$ cat src/rtl/fetch_stage_pkg.sv
// Shared fetch-stage control types: FSM state, bubble instruction and IF/ID word.
package fetch_stage_pkg;

  localparam int unsigned XLEN = 32;
  localparam logic [XLEN-1:0] NOP_INSTR = 32'h0000_0013;  // addi x0,x0,0

  typedef enum logic [1:0] {
    ST_IDLE     = 2'd0,
    ST_FETCH    = 2'd1,
    ST_WAIT_MEM = 2'd2,
    ST_HOLD     = 2'd3
  } fetch_state_e;

  // One fetched instruction together with the address it came from.
  typedef struct packed {
    logic [XLEN-1:0] instr;
    logic [XLEN-1:0] pc;
  } fetch_word_t;

  // Force a byte address onto a word boundary.
  function automatic logic [XLEN-1:0] align_word(input logic [XLEN-1:0] addr);
    return addr & ~XLEN'(3);
  endfunction

endpackage

$ cat src/rtl/fetch_stage_if.sv
// Instruction-memory request/response bus between the fetch stage and imem.
interface fetch_stage_if;
  import fetch_stage_pkg::*;

  logic            oImemReq;
  logic [XLEN-1:0] oImemAddr;
  logic            iImemRdy;
  logic [XLEN-1:0] iImemData;

  modport master (
    output oImemReq,
    output oImemAddr,
    input  iImemRdy,
    input  iImemData
  );

  modport slave (
    input  oImemReq,
    input  oImemAddr,
    output iImemRdy,
    output iImemData
  );
endinterface

$ cat src/rtl/if_id_reg.sv
// IF/ID pipeline register: holds on decode stall, loads a word or a bubble otherwise.
module if_id_reg
  import fetch_stage_pkg::*;
#(
  parameter logic [31:0] NOP_INSTR = fetch_stage_pkg::NOP_INSTR
) (
  input  logic            iClk,
  input  logic            iRstN,
  input  logic            iStall,
  input  logic            iLoad,
  input  fetch_word_t     iWord,
  output logic [XLEN-1:0] oInstr,
  output logic [XLEN-1:0] oPc,
  output logic [XLEN-1:0] oPcPlus4,
  output logic            oValid
);

  logic [XLEN-1:0] instr_q, instr_d;
  logic [XLEN-1:0] pc_q, pc_d;
  logic [XLEN-1:0] pc4_q, pc4_d;
  logic            valid_q, valid_d;

  // Next contents: frozen on stall, else the delivered word or a bubble.
  always_comb begin
    instr_d = instr_q;
    pc_d    = pc_q;
    pc4_d   = pc4_q;
    valid_d = valid_q;
    if (!iStall) begin
      if (iLoad) begin
        instr_d = iWord.instr;
        pc_d    = iWord.pc;
        pc4_d   = iWord.pc + XLEN'(4);
        valid_d = 1'b1;
      end else begin
        instr_d = NOP_INSTR;
        valid_d = 1'b0;
      end
    end
  end

  // Register state; reset presents a bubble.
  always_ff @(posedge iClk or negedge iRstN) begin
    if (!iRstN) begin
      instr_q <= NOP_INSTR;
      pc_q    <= '0;
      pc4_q   <= '0;
      valid_q <= 1'b0;
    end else begin
      instr_q <= instr_d;
      pc_q    <= pc_d;
      pc4_q   <= pc4_d;
      valid_q <= valid_d;
    end
  end

  assign oInstr   = instr_q;
  assign oPc      = pc_q;
  assign oPcPlus4 = pc4_q;
  assign oValid   = valid_q;

endmodule

$ cat src/rtl/fetch_stage.sv
// Instruction fetch stage: PC, imem request FSM, redirect squash and hold buffer.
module fetch_stage
  import fetch_stage_pkg::*;
#(
  parameter logic [31:0] RESET_PC  = 32'h0000_0000,
  parameter logic [31:0] NOP_INSTR = fetch_stage_pkg::NOP_INSTR
) (
  input  logic               iClk,
  input  logic               iRstN,
  input  logic               iStallF,
  input  logic               iStallD,
  input  logic               iBranchTakenD,
  input  logic [XLEN-1:0]    iBranchTargetD,
  fetch_stage_if.master      imem,
  output logic [XLEN-1:0]    oInstrD,
  output logic [XLEN-1:0]    oPcD,
  output logic [XLEN-1:0]    oPcPlus4D,
  output logic               oValidD
);

  localparam logic [XLEN-1:0] PC_RESET = RESET_PC & ~XLEN'(3);

  fetch_state_e    state_q, state_d;
  logic [XLEN-1:0] pc_q, pc_d;
  logic [XLEN-1:0] tgt_q, tgt_d;
  logic            squash_q, squash_d;
  fetch_word_t     hold_q, hold_d;

  logic            imem_req_c;
  logic            redirect_c;
  logic [XLEN-1:0] redirect_pc_c;
  logic [XLEN-1:0] pc_plus4_c;
  logic            ifid_load_c;
  fetch_word_t     ifid_word_c;
  fetch_word_t     resp_word_c;

  // Next-state, PC and IF/ID control; redirects only count when decode is not stalled.
  always_comb begin
    state_d       = state_q;
    pc_d          = pc_q;
    tgt_d         = tgt_q;
    squash_d      = squash_q;
    hold_d        = hold_q;
    imem_req_c    = 1'b0;
    ifid_load_c   = 1'b0;
    redirect_c    = iBranchTakenD & ~iStallD;
    redirect_pc_c = align_word(iBranchTargetD);
    pc_plus4_c    = pc_q + XLEN'(4);
    resp_word_c   = '{instr: imem.iImemData, pc: pc_q};
    ifid_word_c   = resp_word_c;

    case (state_q)
      ST_IDLE: begin
        state_d = ST_FETCH;
        if (redirect_c) pc_d = redirect_pc_c;
      end

      ST_FETCH: begin
        if (iStallF) begin
          if (redirect_c) pc_d = redirect_pc_c;
        end else begin
          imem_req_c = 1'b1;
          if (imem.iImemRdy) begin
            if (redirect_c) begin
              pc_d = redirect_pc_c;
            end else begin
              pc_d = pc_plus4_c;
              if (iStallD) begin
                hold_d  = resp_word_c;
                state_d = ST_HOLD;
              end else begin
                ifid_load_c = 1'b1;
              end
            end
          end else begin
            // Request is committed; a redirect now must wait for its response.
            state_d = ST_WAIT_MEM;
            if (redirect_c) begin
              tgt_d    = redirect_pc_c;
              squash_d = 1'b1;
            end
          end
        end
      end

      ST_WAIT_MEM: begin
        imem_req_c = 1'b1;
        if (imem.iImemRdy) begin
          state_d  = ST_FETCH;
          squash_d = 1'b0;
          if (redirect_c) begin
            pc_d = redirect_pc_c;
          end else if (squash_q) begin
            pc_d = tgt_q;
          end else begin
            pc_d = pc_plus4_c;
            if (iStallD) begin
              hold_d  = resp_word_c;
              state_d = ST_HOLD;
            end else begin
              ifid_load_c = 1'b1;
            end
          end
        end else if (redirect_c) begin
          tgt_d    = redirect_pc_c;
          squash_d = 1'b1;
        end
      end

      ST_HOLD: begin
        ifid_word_c = hold_q;
        if (!iStallD) begin
          state_d = ST_FETCH;
          hold_d  = '0;
          if (redirect_c) begin
            pc_d = redirect_pc_c;
          end else begin
            ifid_load_c = 1'b1;
          end
        end
      end

      default: begin
        state_d = ST_IDLE;
      end
    endcase
  end

  // Fetch control state.
  always_ff @(posedge iClk or negedge iRstN) begin
    if (!iRstN) begin
      state_q  <= ST_IDLE;
      pc_q     <= PC_RESET;
      tgt_q    <= '0;
      squash_q <= 1'b0;
      hold_q   <= '0;
    end else begin
      state_q  <= state_d;
      pc_q     <= pc_d;
      tgt_q    <= tgt_d;
      squash_q <= squash_d;
      hold_q   <= hold_d;
    end
  end

  // Request decodes directly from state so reset drops it at once.
  assign imem.oImemReq  = imem_req_c;
  assign imem.oImemAddr = pc_q;

  if_id_reg #(
    .NOP_INSTR (NOP_INSTR)
  ) u_if_id (
    .iClk     (iClk),
    .iRstN    (iRstN),
    .iStall   (iStallD),
    .iLoad    (ifid_load_c),
    .iWord    (ifid_word_c),
    .oInstr   (oInstrD),
    .oPc      (oPcD),
    .oPcPlus4 (oPcPlus4D),
    .oValid   (oValidD)
  );

endmodule

$ cat src/flat_wrapper.sv
// flat-port wrapper written by rule: the top's interface ports become plain ports
module fetch_stage_flat import fetch_stage_pkg::*;
#(
  parameter logic [31:0] RESET_PC  = 32'h0000_0000,
  parameter logic [31:0] NOP_INSTR = fetch_stage_pkg::NOP_INSTR
)
  (iClk, iRstN, iStallF, iStallD, iBranchTakenD, iBranchTargetD, oInstrD, oPcD, oPcPlus4D, oValidD, imem_oImemReq, imem_oImemAddr, imem_iImemRdy, imem_iImemData);
  fetch_stage_if imem_i ();
  input  logic iClk;
  input  logic iRstN;
  input  logic iStallF;
  input  logic iStallD;
  input  logic iBranchTakenD;
  input  logic [XLEN-1:0] iBranchTargetD;
  output logic [XLEN-1:0] oInstrD;
  output logic [XLEN-1:0] oPcD;
  output logic [XLEN-1:0] oPcPlus4D;
  output logic oValidD;
  output wire logic [$bits(imem_i.oImemReq)-1:0] imem_oImemReq;
  output wire logic [$bits(imem_i.oImemAddr)-1:0] imem_oImemAddr;
  input wire logic [$bits(imem_i.iImemRdy)-1:0] imem_iImemRdy;
  input wire logic [$bits(imem_i.iImemData)-1:0] imem_iImemData;
  assign imem_oImemReq = imem_i.oImemReq;
  assign imem_oImemAddr = imem_i.oImemAddr;
  assign imem_i.iImemRdy = imem_iImemRdy;
  assign imem_i.iImemData = imem_iImemData;
  fetch_stage #(.RESET_PC(RESET_PC), .NOP_INSTR(NOP_INSTR)) u_core (.iClk(iClk), .iRstN(iRstN), .iStallF(iStallF), .iStallD(iStallD), .iBranchTakenD(iBranchTakenD), .iBranchTargetD(iBranchTargetD), .imem(imem_i), .oInstrD(oInstrD), .oPcD(oPcD), .oPcPlus4D(oPcPlus4D), .oValidD(oValidD));
endmodule
$ cat config.mk
export PLATFORM = asap7
export DESIGN_NAME = fetch_stage_flat
export DESIGN_NICKNAME = d
export VERILOG_FILES = /design/src/rtl/fetch_stage_pkg.sv /design/src/rtl/fetch_stage_if.sv /design/src/rtl/if_id_reg.sv /design/src/rtl/fetch_stage.sv /design/src/flat_wrapper.sv
export SDC_FILE = /design/constraint.sdc
export NUM_CORES = 1
export LEC_CHECK = 0
export ABC_CLOCK_PERIOD_IN_PS = 754
export BUFFER_PORTS_ARGS = -buffer_cell BUFx4_ASAP7_75t_R
export CAP_MARGIN = 30
export CORE_MARGIN = 2.5
export CORE_UTILIZATION = 42
export CORNER = TC
export DETAILED_ROUTE_END_ITERATION = 6
export GPL_ROUTABILITY_DRIVEN = 0
export HOLD_SLACK_MARGIN = 3.0
export REMOVE_ABC_BUFFERS = 1
export SLEW_MARGIN = 15
export SYNTH_ARGS = -nofsm -noshare
export SYNTH_HDL_FRONTEND = slang
export SYNTH_SLANG_ARGS = --single-unit
$ cat constraint.sdc
# times in ps, capacitances in fF
create_clock -name iClk -period 754 [get_ports iClk]
set_clock_uncertainty 10 [all_clocks]
set_input_delay 37.7 -clock iClk [delete_from_list [all_inputs] [get_ports iClk]]
set_output_delay 37.7 -clock iClk [all_outputs]
set_load 0.5 [all_outputs]
$ cat asap7_excerpts/config.mk
# From asap7/config.mk (excerpt)
# A value set with ?= is a default, which the design's own settings replace.
export DONT_USE_CELLS          = *x1p*_ASAP7* *xp*_ASAP7*
export DONT_USE_CELLS          += SDF* ICG*
export PLACE_DENSITY ?= 0.60
export MIN_ROUTING_LAYER       ?= M2
export MIN_CLK_ROUTING_LAYER   ?= M4
export MAX_ROUTING_LAYER       ?= M7
$ cat asap7_excerpts/tech.lef
# From asap7/lef/asap7_tech_1x_201209.lef (excerpt)
LAYER M2
  TYPE ROUTING ;
  DIRECTION HORIZONTAL ;
  WIDTH 0.018 ;
  PITCH 0.045 0.036 ;
END M2
LAYER M3
  TYPE ROUTING ;
  DIRECTION VERTICAL ;
  PITCH 0.036 ;
  WIDTH 0.018 ;
END M3
LAYER M4
  TYPE ROUTING ;
  DIRECTION HORIZONTAL ;
  PITCH 0.048 ;
  WIDTH 0.024 ;
END M4
LAYER M5
  TYPE ROUTING ;
  DIRECTION VERTICAL ;
  PITCH 0.048 ;
  WIDTH 0.024 ;
END M5
LAYER M6
  TYPE ROUTING ;
  DIRECTION HORIZONTAL ;
  PITCH 0.064 ;
  WIDTH 0.032 ;
END M6
LAYER M7
  TYPE ROUTING ;
  DIRECTION VERTICAL ;
  PITCH 0.064 ;
  WIDTH 0.032 ;
  TYPE ROUTING ;
  DIRECTION VERTICAL ;
END M7
# From asap7/lef/asap7sc7p5t_28_R_1x_220121a.lef (excerpt)
SITE asap7sc7p5t
  CLASS CORE ;
  SIZE 0.054 BY 0.270 ;
END asap7sc7p5t
$ cat asap7_excerpts/setRC.tcl
# From asap7/setRC.tcl (excerpt)
# Resistance in kohm and capacitance in fF, per um of wire. Final timing uses extracted values instead.
set_layer_rc -layer M2 -resistance 4.62311E-02 -capacitance 1.84542E-01
set_layer_rc -layer M3 -resistance 3.63251E-02 -capacitance 1.53955E-01
set_layer_rc -layer M4 -resistance 2.03083E-02 -capacitance 1.89434E-01
set_layer_rc -layer M5 -resistance 1.93005E-02 -capacitance 1.71593E-01
set_layer_rc -layer M6 -resistance 1.18619E-02 -capacitance 1.76146E-01
set_layer_rc -layer M7 -resistance 1.25311E-02 -capacitance 1.47030E-01
set_wire_rc -signal -resistance 3.23151E-02 -capacitance 1.73323E-01
set_wire_rc -clock -resistance 5.13971E-02 -capacitance 1.44549E-01
$ cat asap7_excerpts/cells.lib
/* An excerpt, not the whole library; the values are those that the flow read. Cells: for some kinds
   of gate, the type with the most total area after synthesis. Some cells of the worst setup path
   after synthesis are included. Delay tables are given for some arcs of that path, cut to the rows
   and columns near its slews and loads. All files have the units and conditions of the first. Other
   cells, attributes and tables are omitted. */
/* asap7/lib/NLDM/asap7sc7p5t_AO_RVT_TT_nldm_211120.lib.gz */
library (asap7sc7p5t_AO_RVT_TT_nldm_211120) {
  delay_model : table_lookup;
  capacitive_load_unit (1,ff);
  leakage_power_unit : "1pW";
  time_unit : "1ps";
  voltage_unit : "1V";
  nom_temperature : 25;
  nom_voltage : 0.7;
  operating_conditions (PVT_0P7V_25C) {
    process : 1;
    temperature : 25;
    voltage : 0.7;
  }
  lu_table_template (delay_template_7x7_x1) {
    variable_1 : input_net_transition;
    variable_2 : total_output_net_capacitance;
  }
  cell (AO21x1_ASAP7_75t_R) {
    area : 0.08748;
    leakage_power () {
      value : 121.333;
    }
    pin (Y) {
      direction : output;
      function : "(A1 * A2) + (B)";
      max_capacitance : 46.08;
    }
    pin (A1) {
      direction : input;
      capacitance : 0.556025;
      rise_capacitance : 0.556025;
      fall_capacitance : 0.547479;
    }
    pin (A2) {
      direction : input;
      capacitance : 0.57002;
      rise_capacitance : 0.57002;
      fall_capacitance : 0.56961;
    }
    pin (B) {
      direction : input;
      capacitance : 0.570737;
      rise_capacitance : 0.56451;
      fall_capacitance : 0.570737;
    }
  }
  cell (AO21x2_ASAP7_75t_R) {
    area : 0.10206;
    pin (Y) {
      direction : output;
      function : "(A1 * A2) + (B)";
      max_capacitance : 92.16;
      timing () {
        related_pin : "A2";
        timing_sense : positive_unate;
        timing_type : combinational;
        cell_fall (delay_template_7x7_x1) {
          index_1 ("10, 20, 40");
          index_2 ("1.44, 2.88, 5.76");
          values ( \
            "24.9563, 28.4278, 34.1788", \
            "28.0026, 31.4617, 37.1796", \
            "33.9511, 37.398, 43.0959" \
          );
        }
      }
    }
    pin (A1) {
      direction : input;
      capacitance : 0.556339;
      rise_capacitance : 0.556339;
      fall_capacitance : 0.548766;
    }
    pin (A2) {
      direction : input;
      capacitance : 0.5718;
      rise_capacitance : 0.5718;
      fall_capacitance : 0.571398;
    }
    pin (B) {
      direction : input;
      capacitance : 0.572446;
      rise_capacitance : 0.565206;
      fall_capacitance : 0.572446;
    }
  }
}
/* asap7/lib/NLDM/asap7sc7p5t_INVBUF_RVT_TT_nldm_220122.lib.gz */
library (asap7sc7p5t_INVBUF_RVT_TT_nldm_211120) {
  lu_table_template (delay_template_7x7_x1) {
    variable_1 : input_net_transition;
    variable_2 : total_output_net_capacitance;
  }
  cell (BUFx3_ASAP7_75t_R) {
    area : 0.08748;
    pin (Y) {
      direction : output;
      function : "A";
      max_capacitance : 92.16;
      timing () {
        related_pin : "A";
        timing_sense : positive_unate;
        timing_type : combinational;
        cell_fall (delay_template_7x7_x1) {
          index_1 ("10, 20, 40");
          index_2 ("2.88, 5.76");
          values ( \
            "20.5664, 24.3236", \
            "24.2364, 27.9728", \
            "30.5576, 34.4179" \
          );
        }
      }
    }
    pin (A) {
      direction : input;
      capacitance : 0.62959;
      rise_capacitance : 0.62959;
      fall_capacitance : 0.629566;
    }
  }
}
/* asap7/lib/NLDM/asap7sc7p5t_OA_RVT_TT_nldm_211120.lib.gz */
library (asap7sc7p5t_OA_RVT_TT_nldm_211120) {
  cell (OAI21x1_ASAP7_75t_R) {
    area : 0.11664;
    leakage_power () {
      value : 140.085;
    }
    pin (Y) {
      direction : output;
      function : "(!A1 * !A2) + (!B)";
      max_capacitance : 46.08;
    }
    pin (A1) {
      direction : input;
      capacitance : 1.1124;
      rise_capacitance : 1.1124;
      fall_capacitance : 1.09705;
    }
    pin (A2) {
      direction : input;
      capacitance : 0.952497;
      rise_capacitance : 0.952497;
      fall_capacitance : 0.952422;
    }
    pin (B) {
      direction : input;
      capacitance : 1.25069;
      rise_capacitance : 1.24855;
      fall_capacitance : 1.25069;
    }
  }
}
/* asap7/lib/NLDM/asap7sc7p5t_SEQ_RVT_TT_nldm_220123.lib */
library (asap7sc7p5t_SEQ_RVT_TT_nldm_220123) {
  lu_table_template (delay_template_7x7) {
    variable_1 : input_net_transition;
    variable_2 : total_output_net_capacitance;
  }
  cell (DFFASRHQNx1_ASAP7_75t_R) {
    area : 0.37908;
    leakage_power () {
      value : 288.555;
    }
    pin (QN) {
      direction : output;
      function : "IQN";
      max_capacitance : 46.08;
      timing () {
        related_pin : "CLK";
        timing_sense : non_unate;
        timing_type : rising_edge;
        cell_fall (delay_template_7x7) {
          index_1 ("5, 10, 20");
          index_2 ("2.88, 5.76");
          values ( \
            "67.2161, 80.6453", \
            "68.9454, 82.3745", \
            "72.3062, 85.7377" \
          );
        }
      }
    }
    pin (CLK) {
      direction : input;
      capacitance : 0.462899;
      rise_capacitance : 0.462899;
      fall_capacitance : 0.461096;
    }
    pin (D) {
      direction : input;
      capacitance : 0.561679;
      rise_capacitance : 0.561679;
      fall_capacitance : 0.558755;
    }
    pin (RESETN) {
      direction : input;
      capacitance : 0.73979;
      rise_capacitance : 0.73979;
      fall_capacitance : 0.737324;
    }
    pin (SETN) {
      direction : input;
      capacitance : 1.07945;
      rise_capacitance : 1.07724;
      fall_capacitance : 1.07945;
    }
    ff (IQN,IQNN) {
      clear : "!SETN";
      clocked_on : "CLK";
      next_state : "!D";
      preset : "!RESETN";
    }
  }
}
/* asap7/lib/NLDM/asap7sc7p5t_SIMPLE_RVT_TT_nldm_211120.lib.gz */
library (asap7sc7p5t_SIMPLE_RVT_TT_nldm_211120) {
  lu_table_template (delay_template_7x7_x1) {
    variable_1 : input_net_transition;
    variable_2 : total_output_net_capacitance;
  }
  cell (AND2x2_ASAP7_75t_R) {
    area : 0.08748;
    leakage_power () {
      value : 149.786;
    }
    pin (Y) {
      direction : output;
      function : "(A * B)";
      max_capacitance : 92.16;
    }
    pin (A) {
      direction : input;
      capacitance : 0.483326;
      rise_capacitance : 0.483326;
      fall_capacitance : 0.470103;
    }
    pin (B) {
      direction : input;
      capacitance : 0.526322;
      rise_capacitance : 0.526025;
      fall_capacitance : 0.526322;
    }
  }
  cell (NAND2x2_ASAP7_75t_R) {
    area : 0.1458;
    pin (Y) {
      direction : output;
      function : "(!A) + (!B)";
      max_capacitance : 92.16;
      timing () {
        related_pin : "B";
        timing_sense : negative_unate;
        timing_type : combinational;
        cell_rise (delay_template_7x7_x1) {
          index_1 ("10, 20");
          index_2 ("1.44, 2.88");
          values ( \
            "10.295, 13.3457", \
            "13.4508, 16.9193" \
          );
        }
      }
    }
    pin (A) {
      direction : input;
      capacitance : 1.92205;
      rise_capacitance : 1.92205;
      fall_capacitance : 1.84754;
    }
    pin (B) {
      direction : input;
      capacitance : 2.03952;
      rise_capacitance : 2.03814;
      fall_capacitance : 2.03952;
    }
  }
  cell (OR2x6_ASAP7_75t_R) {
    area : 0.17496;
    pin (Y) {
      direction : output;
      function : "(A) + (B)";
      max_capacitance : 184.32;
      timing () {
        related_pin : "B";
        timing_sense : positive_unate;
        timing_type : combinational;
        cell_fall (delay_template_7x7_x1) {
          index_1 ("10, 20, 40, 80");
          index_2 ("2.88, 5.76, 11.52");
          values ( \
            "27.1127, 29.956, 34.509", \
            "29.7347, 32.5773, 37.1415", \
            "34.6605, 37.5154, 42.0863", \
            "42.1587, 45.1742, 49.9388" \
          );
        }
      }
    }
    pin (A) {
      direction : input;
      capacitance : 1.01676;
      rise_capacitance : 1.01676;
      fall_capacitance : 1.01614;
    }
    pin (B) {
      direction : input;
      capacitance : 1.00292;
      rise_capacitance : 0.98079;
      fall_capacitance : 1.00292;
    }
  }
}
[Yosys cells after proc, flatten, opt, wreduce, memory -nomap -nowiden]
Index checks and enable logic that the tools add are counted.
Storage, ports and cells
  bits in registers: 228
  output and inout bits: 130
  logic and storage cells: 89
Cells by class
  add/sub/neg operators: 2
  equal/unequal tests: 14
  muxes and demuxes: 52
  bitwise logic cells: 2
  reduce and logical (&&, ||, !) cells: 9
Operator list (number)
  2-to-1 mux 64 bit: 9
  2-to-1 mux 32 bit: 12
  case mux 64 bit (3 select lines): 1
  case mux 32 bit (4 select lines): 1
  adder 32 x 3 -> 32 bit (second input constant): 2
  case mux 32 bit (2 select lines): 1
  2-to-1 mux 2 bit: 9
  inequality test 2 bit (second input constant): 8
  2-to-1 mux 1 bit: 15
  inequality test 3 bit (second input constant): 3
  case mux 2 bit (4 select lines): 1
  AND reduction 8 bit: 1
  AND reduction 3 bit: 2
  AND reduction 5 bit: 1
  == test 2 bit (second input constant): 2
  case mux 1 bit (2 select lines): 2
  AND reduction 2 bit: 2
  case mux 1 bit (3 select lines): 1
  nonzero test 3 bit: 1
  == test 2 x 1 -> 1 bit (second input constant): 1
  logical NOT 2 bit: 1
  nonzero test 2 bit: 1
  AND 1 bit: 1
  NOT 1 bit: 1

[Depth between registers and ports, before layout]
  word-level depth: 7
  mapped depth: 11
  mapped depth without buffers: 8

[Modules after synthesis]
From an unflattened synthesis, not the netlist that was laid out.
Second synthesis, totals
  cell total of the unflattened synthesis: 1333
  area, all modules: 184.437 sq um
By module, submodules not included
  fetch_stage: times used 1, cells each 843, area an instance 112.937 sq um, sequential area each 48.901 sq um
  if_id_reg: times used 1, cells each 490, area an instance 71.500 sq um, sequential area each 36.013 sq um

[Least setup slack after synthesis]
No wires, ideal clock.
  kind: reg2reg
  from: register u_core.pc_q[6] (netlist: u_core.imem.oImemAddr[6])
  to: register u_core.pc_q[31] (netlist: u_core.imem.oImemAddr[31])
  setup time: 20.6 ps
  arrival time: 360.1 ps
  required time: 723.4 ps
  slack: 363.4 ps
  stages on the path, launching flop included: 9
  path buffers: 1
  clock period less this slack: 390.6 ps
  cell sequence: DFFASRHQNx1 OR5x1 BUFx3 OR4x2 OR2x6 OR4x1 OR4x1 AO21x2 NAND2x2
On the way
  longest elaborated chain between the ends: 5
  elaborated cells on any way between the ends: 8
RTL lines
  start: declaration: RTL line fetch_stage.sv:24  | logic [XLEN-1:0] pc_q, pc_d;
  start signal: assignment: RTL line fetch_stage.sv:139  | pc_q <= pc_d;
  adder 32 x 3 -> 32 bit (*): RTL line fetch_stage.sv:48  | pc_plus4_c = pc_q + XLEN'(4);
  2-to-1 mux 32 bit, on equally long branches: RTL line fetch_stage.sv:93, fetch_stage.sv:64
  2-to-1 mux 32 bit, on equally long branches: RTL line fetch_stage.sv:91, fetch_stage.sv:63
  2-to-1 mux 32 bit, on equally long branches: RTL line fetch_stage.sv:88, fetch_stage.sv:59
  case mux 32 bit (4 select lines) (*): RTL line fetch_stage.sv:52  | case (state_q)
Every way passes the cells marked *; elsewhere a longest branch is shown, timed or not. The select of a mux whose other input is x is not followed.
A chain may end at the register's enable or synchronous reset.

[Worst setup path after layout]
  from: register u_core.state_q[0]
  to: register u_core.u_if_id.pc4_q[25] (netlist: u_core.u_if_id.oPcPlus4[25])
On the way
  longest elaborated chain between the ends: 3
  elaborated cells on any way between the ends: 7
RTL lines
  start: declaration: RTL line fetch_stage.sv:23  | fetch_state_e state_q, state_d;
  start signal: assignment: RTL line fetch_stage.sv:138  | state_q <= state_d;
  == test 2 bit / == test 2 x 1 -> 1 bit (equally long branches): RTL line fetch_stage.sv:52
  2-to-1 mux 64 bit / case mux 1 bit (3 select lines) (equally long branches): RTL line fetch_stage.sv:52
  adder 32 x 3 -> 32 bit / AND reduction 2 bit (equally long branches)
  end signal: assignment: RTL line if_id_reg.sv:52  | pc4_q <= pc4_d;
  end: declaration: RTL line if_id_reg.sv:20  | logic [XLEN-1:0] pc4_q, pc4_d;
Parallel ways exist; a longest one is shown, timed or not.

[The excerpt's cells in the synthesized netlist]
Instances and area
  DFFASRHQNx1: number 224, area 84.914 sq um
  AO21x1: number 185, area 16.184 sq um
  AND2x2: number 103, area 9.010 sq um
  OAI21x1: number 76, area 8.865 sq um
  BUFx3: number 5, area 0.437 sq um
  OR2x6: number 1, area 0.175 sq um
  NAND2x2: number 1, area 0.146 sq um
  AO21x2: number 1, area 0.102 sq um
  types not in the excerpt (30): number 685, area 58.028 sq um
  total: number 1281, area 177.861 sq um

[Cell delays on the worst setup path before layout]
No wires, ideal clock.
Start of the path
  kind: reg2reg
  launch clock arrival: 0.0 ps
Arcs
  DFFASRHQNx1: pins CLK to QN, transitions rise to fall, slew at the input 0.0 ps, output load 3.95 fF, cell delay 70.5 ps, arrival at the output 70.5 ps
  OR5x1: pins E to Y, transitions fall to fall, slew at the input 44.9 ps, output load 0.63 fF, cell delay 51.7 ps, arrival at the output 122.1 ps
  BUFx3: pins A to Y, transitions fall to fall, slew at the input 15.7 ps, output load 4.60 fF, cell delay 24.9 ps, arrival at the output 147.0 ps
  OR4x2: pins A to Y, transitions fall to fall, slew at the input 15.0 ps, output load 5.17 fF, cell delay 53.2 ps, arrival at the output 200.2 ps
  OR2x6: pins B to Y, transitions fall to fall, slew at the input 30.6 ps, output load 3.76 fF, cell delay 33.2 ps, arrival at the output 233.4 ps
  OR4x1: pins D to Y, transitions fall to fall, slew at the input 12.6 ps, output load 3.04 fF, cell delay 49.4 ps, arrival at the output 282.8 ps
  OR4x1: pins D to Y, transitions fall to fall, slew at the input 30.2 ps, output load 0.57 fF, cell delay 40.4 ps, arrival at the output 323.3 ps
  AO21x2: pins A2 to Y, transitions fall to fall, slew at the input 13.1 ps, output load 2.04 fF, cell delay 27.3 ps, arrival at the output 350.6 ps
  NAND2x2: pins B to Y, transitions fall to rise, slew at the input 13.5 ps, output load 0.56 fF, cell delay 9.5 ps, arrival at the output 360.1 ps
End of the path
  arrival time: 360.1 ps
  required time: 723.4 ps
  slack: 363.4 ps

==> results.cfg <==
[synthesis]
synth-seq-area-share_pct = 47.7
async_flop_share_pct = 100
yosys.area.top_type = DFFASRHQNx1
ys_ff_latch = 224
synth.distinct_cells = 38
synth.cell_area_sq_um = 178
yosys-top-cells-area = DFFASRHQNx1 48%, AO21x1 9.1%, AND2x2 5.1%
yosysTopAreaCellShare_pct = 47.7
synth_area_per_cell_sq_um = 0.139
yosys_warnings = 1
synth-main-ff-cell = DFFASRHQNx1
netlist_instances = 1281

[cells_and_area]
syn_to_final_growth_pct = 29.4
layout_common_cells = 224 x DFFASRHQNx1, 224 x TIEHIx1, 219 x BUFx2, 199 x BUFx4, 193 x INVx1
nNetsFinal = 1938
diodes = 0
drive_gt1_share_pct = 37.6

[placed_design]
io_buffers = 197
dp_hpwl_um = 3160
pre_cts_ws_ps = 235

[timing]
setup_slack_ps = 243
worst_pin_slew_ps = 240
clock.fmax_mhz = 1960
finalSetupViolations = 0
hold_viol_final = 0
setup_tns_ps = 0
rsz0062_at_grt = false
relSlewSlack_pct = 25.0
finalMaxSlewViolations = 0
fin_crit_ps = 511
holdWs_ps = 11.4
finalCritPeriodShare_pct = 67.7

[power_and_ir_drop]
power_density_nw_per_um2 = 7010
vdd_drop_max_uv = 1890
leakage_nw = 164

[clock_tree]
htreeDepth = 1
ctsLongestPathBuffers = 3
clk_pin_slew_ps = 15
clk_latency_ps = 104
cts.sinks = 224
cts_buffers = 29
tritoncts = built
root_buffer = BUFx4

[critical_path]
worstPathArrival_ps = 583
critPathRequiredTime_ps = 826
cp_max_fo = 41
cp_slowest_cell = NOR2x1
startpoint_type = flip-flop
cpPeakStageDelay_ps = 105
path_cells = NOR2x1, BUFx3, OA21x2, AOI211x1, AND4x1, NAND2x1, OR2x2, OA22x2
critPathCaptureType = flip-flop
worstSetupPathType = flip-flop to flip-flop

[route]
via_per_inst = 6.97
wl_per_cell_um = 2.34
drc = 0
vias = 14200
ant_nets = 0
drt_wl_total_um = 4770
wl_m4_um = 523
route.m3.wl_um = 2230
first_pass_iters = 4
route.layer.m2.wl_um = 1830
drtIter0Drc = 329

[run]
maxCapViolations = 0

[die]
ios = 200
core_area_sq_um = 416
die_x_um = 25.6
initial_core_util_pct = 42.8
die_height_um = 25.6
core.rowCount = 75
die_area_sq_um = 654

[global_routing]
grt_pass1_wl_um = 7270
grt_pass1_vias = 12800
overflow = 0
grtUsageTotal_pct = 8.58
grt_max_degree = 125

[outcome]
outcome = finished, final reports clean

[min_path]
hp-class = input pin to asynchronous set/reset pin
[power breakdown]
| part | switching (mW) | internal (mW) | total, mW |
|---|---|---|---|
| Sequential | 0.117 | 0.509 | 0.626 |
| Combinational | 0.291 | 0.387 | 0.677 |
| Clock | 0.129 | 0.181 | 0.310 |
[layer usage]
metal  vias to the layer above  track usage, %  part of all wire (%)
M1                        5248               -                     -
M2                        8003            20.1                    38
M3                         810            17.1                    47
M4                         140            2.79                    11
M5                           2            1.91                   3.8
M6                           0               0                     0
M7                           -               0                     0
[cell families (layout without fill, tap and decap cells)]
group	after synthesis	count (layout)	synth area share [%]
compound gates	419	419	25.1
simple gates	346	346	17.7
buf+inv	279	663	8.35
flops	224	224	47.7
xor+xnor	12	12	1.08
other cells	1	224	0.0246
[Yosys cell counts (2+ instances only)]
cell type	n
NOR2x1	59
OR4x1	24
OR3x1	70
OA22x2	5
XOR2x2	7
AND4x1	3
AOI22x1	3
INVx1	193
XNOR2x2	5
DFFASRHQNx1	224
BUFx3	5
OR2x2	42
NAND2x1	23
AO22x1	35
OA211x2	14
OR5x1	3
OAI21x1	76
AO222x2	2
AO32x1	14
AO21x1	185
AOI21x1	13
OA222x2	10
AND3x1	9
AO221x1	12
OAI22x1	2
BUFx2	80
NOR3x1	5
AND2x2	103
OA21x2	46
[final timing paths]
kind	startpoint	end	slack [ps]	depth (start not counted)
max	u_core.state_q[0]	u_core.u_if_id.oPcPlus4[25]	243	8
min reg2reg	u_core.hold_q[30]	u_core.hold_q[30]	45	1
max in group asynchronous	iRstN	u_core.u_if_id.oInstr[4]	590	6
max reg2reg	u_core.state_q[0]	u_core.u_if_id.oPcPlus4[25]	243	8
min in group iClk	iBranchTargetD[21]	u_core.imem.oImemAddr[21]	12	6
min	iRstN	u_core.u_if_id.oInstr[19]	11	6
[worst max-delay path: cells and delay by family, from the launching register on]
family,cells,cell delay (ps)
AOI/OAI and AO/OA,3,82
buffers and inverters,1,81
DFF,1,63
and+or+nand+nor,4,244
[registers in the layout, indices dropped and copies added, names as in the netlist, 2 cells and up]
| signal | count |
|---|---|
| u_core.hold_q | 64 |
| u_core.imem.oImemAddr | 32 |
| u_core.state_q | 2 |
| u_core.tgt_q | 30 |
| u_core.u_if_id.oInstr | 32 |
| u_core.u_if_id.oPc | 32 |
| u_core.u_if_id.oPcPlus4 | 30 |
[timing repair]
action                    in CTS  in global routing
hold buffers                 208                  2
setup buffers                  0                  0
hold endpoints to repair     228                  4
[metrics by stage]
step                area [sq um]  utilization, %  power, mW  cells
finish                       230            55.4       1.61   2038
global route                 230            55.4       1.68   2038
CTS                          230            55.3       1.62   2035
detailed placement           207            49.8       1.28   1776
global placement             207            49.8       1.27   1776
floorplan                    181               -       1.04   1418
[area by class of cell]
| cell class | instances | area [sq um] |
|---|---|---|
| Fill cell | 2235 | 185 |
| Sequential cell | 224 | 84.9 |
| Multi-Input combinational cell | 777 | 78.1 |
| Timing Repair Buffer | 419 | 37.1 |
| Tie cell | 224 | 9.80 |
| Inverter | 193 | 8.44 |
| Clock buffer | 49 | 7.33 |
| Tap cell | 150 | 4.37 |
| Clock inverter | 2 | 0.175 |
Note: power is estimated with default switching activity, not from simulation.
